<file path="src/rtl/avst_pkt_arbiter_pkg.sv">
// Shared definitions for the Avalon-ST packet arbiter slice:
// arbiter FSM states and the default beat width.
package avst_pkg;

   typedef enum logic [0:0] {
      IDLE  = 1'b0,
      GRANT = 1'b1
   } arb_state_e;

   localparam int BEAT_DATA_W = 8;

endpackage

</file>
<file path="src/rtl/avst_pkt_arbiter_rr_pick.sv">
// Combinational round-robin priority selector: returns the first set request
// found when searching from ptr upward, wrapping at N_REQ.
module rr_pick #(
   parameter int N_REQ = 4,
   parameter int CH_W  = $clog2(N_REQ)
) (
   input  logic [N_REQ-1:0] req,
   input  logic [CH_W-1:0]  ptr,
   output logic [CH_W-1:0]  gnt_id,
   output logic             any
);

   localparam logic [CH_W:0] N_W = (CH_W+1)'(N_REQ);

   logic [2*N_REQ-1:0] dbl;
   logic [N_REQ-1:0]   rot;
   logic [CH_W-1:0]    off;
   logic [CH_W:0]      sum;

   // Rotate the doubled request vector so bit 0 is the pointer position,
   // then take the lowest set bit as the offset from the pointer.
   always_comb begin
      dbl = {req, req} >> ptr;
      rot = dbl[N_REQ-1:0];
      off = '0;
      for (int k = N_REQ - 1; k >= 0; k--) begin
         off = rot[k] ? CH_W'(k) : off;
      end
      sum    = {1'b0, ptr} + {1'b0, off};
      gnt_id = (sum >= N_W) ? CH_W'(sum - N_W) : sum[CH_W-1:0];
      any    = |req;
   end

endmodule

</file>
<file path="src/rtl/avst_pkt_arbiter.sv">
// Packet-granular round-robin arbiter sharing one Avalon-ST consumer among
// N_REQ requesters; the grant is held until the packet's end beat is accepted.
module avst_pkt_arbiter
   import avst_pkg::*;
#(
   parameter int N_REQ  = 4,
   parameter int DATA_W = BEAT_DATA_W,
   parameter int CH_W   = $clog2(N_REQ)
) (
   input  logic                    clk,
   input  logic                    reset,
   input  logic [N_REQ*DATA_W-1:0] in_data,
   input  logic [N_REQ-1:0]        in_end,
   input  logic [N_REQ-1:0]        in_valid,
   output logic [N_REQ-1:0]        in_ready,
   input  logic [N_REQ-1:0]        chan_en,
   output logic [DATA_W-1:0]       out_data,
   output logic                    out_end,
   output logic                    out_valid,
   input  logic                    out_ready,
   output logic [CH_W-1:0]         out_chan,
   output logic                    busy,
   output logic                    pkt_done
);

   localparam logic [CH_W-1:0] LAST_ID = CH_W'(N_REQ - 1);

   arb_state_e       state_q, state_d;
   logic [CH_W-1:0]  gnt_q, gnt_d;
   logic [CH_W-1:0]  rr_ptr_q, rr_ptr_d;
   logic             pkt_done_q, pkt_done_d;

   logic [N_REQ-1:0] req;
   logic [CH_W-1:0]  pick_id;
   logic             pick_any;
   logic             xfer_end;

   assign req = in_valid & chan_en;

   rr_pick #(
      .N_REQ (N_REQ),
      .CH_W  (CH_W)
   ) u_rr_pick (
      .req    (req),
      .ptr    (rr_ptr_q),
      .gnt_id (pick_id),
      .any    (pick_any)
   );

   // State register
   always_ff @(posedge clk) begin
      if (reset) begin
         state_q    <= IDLE;
         gnt_q      <= '0;
         rr_ptr_q   <= '0;
         pkt_done_q <= 1'b0;
      end else begin
         state_q    <= state_d;
         gnt_q      <= gnt_d;
         rr_ptr_q   <= rr_ptr_d;
         pkt_done_q <= pkt_done_d;
      end
   end

   // Next-state logic; chan_en only matters while choosing in IDLE
   always_comb begin
      state_d    = state_q;
      gnt_d      = gnt_q;
      rr_ptr_d   = rr_ptr_q;
      pkt_done_d = 1'b0;
      xfer_end   = in_valid[gnt_q] && in_end[gnt_q] && out_ready;
      case (state_q)
         IDLE: begin
            if (pick_any) begin
               state_d = GRANT;
               gnt_d   = pick_id;
            end else begin
               state_d = IDLE;
            end
         end
         GRANT: begin
            if (xfer_end) begin
               state_d    = IDLE;
               pkt_done_d = 1'b1;
               rr_ptr_d   = (gnt_q == LAST_ID) ? '0 : gnt_q + 1'b1;
            end else begin
               state_d = GRANT;
            end
         end
         default: state_d = IDLE;
      endcase
   end

   // Output logic: zero-latency pass-through of the granted channel
   always_comb begin
      in_ready  = '0;
      out_data  = '0;
      out_end   = 1'b0;
      out_valid = 1'b0;
      out_chan  = '0;
      busy      = 1'b0;
      case (state_q)
         GRANT: begin
            out_data        = in_data[int'(gnt_q)*DATA_W +: DATA_W];
            out_end         = in_end[gnt_q];
            out_valid       = in_valid[gnt_q];
            in_ready[gnt_q] = out_ready;
            out_chan        = gnt_q;
            busy            = 1'b1;
         end
         default: begin
            busy = 1'b0;
         end
      endcase
   end

   assign pkt_done = pkt_done_q;

endmodule
</file>
<file path="config.mk">
export PLATFORM = asap7
export DESIGN_NAME = avst_pkt_arbiter
export DESIGN_NICKNAME = d
export VERILOG_FILES = /design/src/rtl/avst_pkt_arbiter_pkg.sv /design/src/rtl/avst_pkt_arbiter_rr_pick.sv /design/src/rtl/avst_pkt_arbiter.sv
export SDC_FILE = /design/constraint.sdc
export NUM_CORES = 1
export LEC_CHECK = 0
export BUFFER_PORTS_ARGS = -buffer_cell BUFx2_ASAP7_75t_R
export CORE_UTILIZATION = 41
export CORNER = TC
export CTS_CLUSTER_DIAMETER = 15
export DETAILED_ROUTE_END_ITERATION = 6
export HOLD_SLACK_MARGIN = 10.0
export PLACE_DENSITY = 0.77
export SLEW_MARGIN = 10
export SYNTH_ARGS = -nofsm -noshare
export SYNTH_HDL_FRONTEND = slang
export SYNTH_SLANG_ARGS = --single-unit
</file>
<file path="constraint.sdc">
# times in ps, capacitances in fF
create_clock -name clk -period 250 [get_ports clk]
set_clock_uncertainty 5 [all_clocks]
set_input_delay 0 -clock clk [delete_from_list [all_inputs] [get_ports clk]]
set_output_delay 0 -clock clk [all_outputs]
set_load 0.5 [all_outputs]
</file>
# Word-level counts from Yosys, hierarchy flattened
# Cells that the tools add are included.
# totals
reg_bits	6
latchBits	0
mem_bits_rw	0
rom_bits	0
input_bits	47
out_inout_bits	18
elab_cells	45
memories	0
# classes
addsub	3
mul	0
div	0
order_cmp	3
n_eq_ne	1
shift	2
muxes	22
n_bitwise	3
n_reduce_logical	7
# ops
operator	count
32-bit by 6-bit variable part select with 8-bit output	1
2-bit two-way mux	7
1-bit two-way mux	9
4-bit bitwise AND	2
8-bit two-way mux	1
8-bit by 2-bit right shift with 4-bit output	1
1-bit binary-select mux with 2-bit select	2
4-bit two-way mux	1
2-bit AND reduction	2
4-bit OR reduction	1
2-bit by 2-bit adder with 3-bit output	1
3-bit >= comparator (second input constant)	1
1-bit logical AND	3
2-bit by 3-bit < comparator with 1-bit output (second input constant)	1
2-bit by 1-bit adder with 2-bit output (second input constant)	1
1-bit demux with 2-bit select	1
2-bit == test (second input constant)	1
2-bit by 1-bit >= comparator with 1-bit output (second input constant)	1
1-bit case mux with 2 select lines	1
2-bit OR reduction	1
2-bit by 1-bit subtractor with 2-bit output (second input constant)	1
1-bit NOT	1

# Depth between registers and ports, before layout
# depth
ltp_word	9
depth_mapped	7
ltp_nobuf	6

# Hierarchy
# A second synthesis with hierarchy kept.
# hier_totals
hier_cells	126
hier_area_um2	12.422
# modules_own_cells
mod	instances	cells_per_inst	area_per_inst_um2
avst_pkt_arbiter	1	108	10.891
rr_pick	1	18	1.531

# Worst setup path after synthesis
# OpenSTA, ideal clock, no wires.
# synth_path
path_kind	register to register
startpoint	register gnt_q[1]
endpoint	register rr_ptr_q[1]
arrival_ps	255.7
required_ps	224.9
path_slack_ps	-30.8
stages_incl_launch_ff	8
path_buffers	1
path_cell_list	DFFHQNx1 > INVx2 > BUFx6f > OA211x2 > AO21x1 > OR4x2 > NAND2x1 > OA211x2
# synth_via
elab_chain_len	5
word_cells_on_any_way	10
# synth_rtl
item	line_no	rtl
start, declared	avst_pkt_arbiter.sv:29	logic [CH_W-1:0] gnt_q, gnt_d;
start signal, assigned	avst_pkt_arbiter.sv:59	gnt_q <= gnt_d;
1-bit binary-select mux with 2-bit select	avst_pkt_arbiter.sv:71	xfer_end = in_valid[gnt_q] && in_end[gnt_q] && out_ready;
1-bit two-way mux (implied by the code)	avst_pkt_arbiter.sv:71	
1-bit logical AND (2 in a row)	avst_pkt_arbiter.sv:71	
2-bit AND reduction (no source line)	-	
end signal, assigned	avst_pkt_arbiter.sv:60	rr_ptr_q <= rr_ptr_d;
end, declared	avst_pkt_arbiter.sv:30	logic [CH_W-1:0] rr_ptr_q, rr_ptr_d;
# Parallel ways exist; a longest one is shown, timed or not. The select of a mux whose other input is x is not followed.
# A chain may end at the register's enable or synchronous reset.

# Final worst setup path
# layout_path
startpoint	register gnt_q[0]
endpoint	register rr_ptr_q[1]
# Same word-level chain as after synthesis.

==> impl_metrics.ini <==
[setup_path]
critPathCapture = rr_ptr_q[1]$_SDFFE_PP0P_
crit_arrival_ps = 289
slowest_delay_ps = 61
r2r_slack_ps = -20
rr_worst_depth = 7
cp_max_fo = 6
crit_path_start_kind = register
crit_path_end_kind = register
cp.required_ps = 269
reg2reg_from = gnt_q[0]$_SDFFE_PP0P_
reg2reg_to = rr_ptr_q[1]$_SDFFE_PP0P_
startpoint = gnt_q[0]$_SDFFE_PP0P_
cp_cell_sequence = BUFx6f, NAND2x1, OA211x2, AO21x1, OR4x2, NAND2x1, OA211x2
path_buf_inv = 1
slowest_stage = DFFHQNx2
crit_family = compound AO/OA/AOI/OAI gates
cp_num_cells = 7
worstSetupPathType = reg -> reg

[timing]
drv_slew = 0
fmax_mhz = 3700
grt_setup_unrepaired = true
setup_tns_ps = -204
fin_crit_sh = 1.08
fin_crit_ps = 270
setup_ws_ps = -20.1
setup_viol = 15
tightest_slew_ps = 77.8
hold_violations = 0
fin_worst_hold_slack_ps = 22.0
timing.slew.headroom = 0.757

[grt]
grt_pass1_vias = 1556
grt_max_degree = 20
grtUsageTotal = 0.0835
grt_first_pass_wirelength_um = 642
overflow = 0

[cells_and_area]
final_cell_area_um2 = 22.1
drive_gt1_frac = 0.664
fillers = 191
stdcell_count = 256
nets = 263
n_antenna_cell = 0
area_growth_pct = 60.8
final_util = 0.680

[synth]
postSynthCellCount = 134
synth_area_um2 = 13.7
synth_cell_types = 27
ys_seq_elements = 6
yosysWarnings = 1
syn_area_per_cell_um2 = 0.102
ys_seq_area_frac = 0.128
syn-num-nets = 181

[detailed_routing]
m4WireLength_um = 60
wl_m3_um = 189
postRouteAntennaNets = 0
routed_via_density = 6.03
wirelength_um = 400
wl_m2_um = 129
vias = 1544
drt_iter0_markers = 11
post_drt_wl_per_cell_um = 1.56
drc = 0
dr.pass1.iters = 2

[floorplan]
start_util = 0.423
die_h_um = 7.78
die-area_um2 = 60.6
fp-row-count = 21
chipWidth_um = 7.78
fp.coreArea_um2 = 32.5
io_pins = 65

[clocking]
numCtsBuffers = 3
clkSinkCount = 6
cts_tree = built
root_buffer = BUFx2
clk_path_buf_depth = 2
clkTransAtPathRegs_ps = 12
clkLatencyLatePin_ps = 36
h-tree-depth = 1

[status]
outcome = finished, violations left
failed_checks = setup timing

[power_and_ir_drop]
p_total_uw = 199
power_density_mw_per_mm2 = 9030
leakage_nw = 21.5
ir_drop_uv = 5560

[placed_design]
dp_hpwl_um = 320
place_area_um2 = 19.8
post-place-ws_ps = -24.6
gp_congestion = 0.529
placed_cells = 241
port_buffers = 64

[job]
maxCapViolCount = 0

[worst_hold_path]
hp-class = in -> reg
## cell usage in the layout, fill, tap and decap left out
master	count
XOR2x2	1
AND2x2	14
OR3x1	3
AO221x1	1
INVx2	3
XNOR2x2	1
AND4x1	3
OA211x2	14
OR4x2	1
BUFx3	22
MAJx2	1
BUFx2	62
DFFHQNx2	1
BUFx6f	4
AOI21x1	2
BUFx12f	2
OR4x1	2
AND3x1	7
NOR3x1	3
NAND2x1	7
DFFHQNx1	5
AND5x1	2
AOI211x1	1
OAI21x1	2
AND2x4	6
INVx1	8
AO21x1	20
OR2x2	10
NOR2x1	5
AO22x1	1
## tightest hold or removal path, delay by kind of cell
family / cells / cell delay, ps
buf+inv: 4 / 65
simple gates: 1 / 9
## registers in the layout, indices dropped and copies added (netlist names)
register,cells
gnt_q,2
rr_ptr_q,2
pkt_done,1
state_q,1
## Yosys cell counts
cell type / count / area share
AND2x2: 20 / 0.13
AO21x1: 20 / 0.13
OA211x2: 14 / 0.12
INVx1: 10 / 0.032
OR2x2: 10 / 0.064
AND3x1: 7 / 0.045
BUFx2: 7 / 0.037
NAND2x1: 7 / 0.045
DFFHQNx1: 6 / 0.13
NOR2x1: 5 / 0.032
AND4x1: 3 / 0.022
NOR3x1: 3 / 0.035
OR3x1: 3 / 0.019
AND5x1: 2 / 0.017
AOI21x1: 2 / 0.017
BUFx3: 2 / 0.013
OAI21x1: 2 / 0.017
OR4x1: 2 / 0.015
AO221x1: 1 / 0.011
AO22x1: 1 / 0.0096
AOI211x1: 1 / 0.013
BUFx6f: 1 / 0.011
INVx2: 1 / 0.0043
MAJx2: 1 / 0.0096
OR4x2: 1 / 0.0085
XNOR2x2: 1 / 0.012
XOR2x2: 1 / 0.012
## worst min path at each step
stage,slack (ps),startpoint,cells after the start,end
final,22,reset,5,pkt_done$_SDFF_PP0_
after floorplan,-10,reset,1,pkt_done$_SDFF_PP0_
after global routing,22,reset,5,pkt_done$_SDFF_PP0_
after global placement,11,reset,2,pkt_done$_SDFF_PP0_
after CTS,20,reset,5,pkt_done$_SDFF_PP0_
after detailed placement,12,reset,2,pkt_done$_SDFF_PP0_
## what timing repair did
item                                   in CTS  in global routing
cloned                                      2                  0
hold buffers                                3                  0
setup buffers                               4                  3
setup endpoints to repair                  13                 14
endpoints found under the hold margin       1                  0
pin swaps                                   4                  9
gates resized for setup                    22                  8
## layout make-up
class / instances / area, µm² / share of cell area
Multi-Input combinational cell: 107 / 11.0 / 0.498
Timing Repair Buffer: 87 / 7.33 / 0.332
Sequential cell: 6 / 1.76 / 0.0800
Tap cell: 42 / 1.22 / 0.0555
Inverter: 11 / 0.525 / 0.0238
Clock buffer: 3 / 0.219 / 0.00991
## report_power, final
| part | switching [mW] | internal (mW) | total (mW) |
|---|---|---|---|
| registers | 0.00376 | 0.0335 | 0.0373 |
| clock network | 0.00936 | 0.0121 | 0.0215 |
| logic | 0.0536 | 0.0869 | 0.141 |
| total | 0.0667 | 0.133 | 0.199 |
## layer usage
layer	GRT usage	part of all wire	vias up
M1	-	-	632
M2	0.150	0.32	775
M3	0.170	0.47	112
M4	0.0532	0.15	25
M5	0.0378	0.050	0
M6	0	0	0
M7	0	0	-
## cell families (layout without fill, tap and decap cells)
group           after synthesis  after routing  share of synthesized area
xor+xnor                      2              2                     0.0234
flops                         6              6                      0.128
buf+inv                      21            101                     0.0967
fa+ha+maj                     1              1                    0.00956
simple gates                 63             63                      0.429
compound gates               41             41                      0.313
No activity file was read; power rests on OpenSTA's default activity.
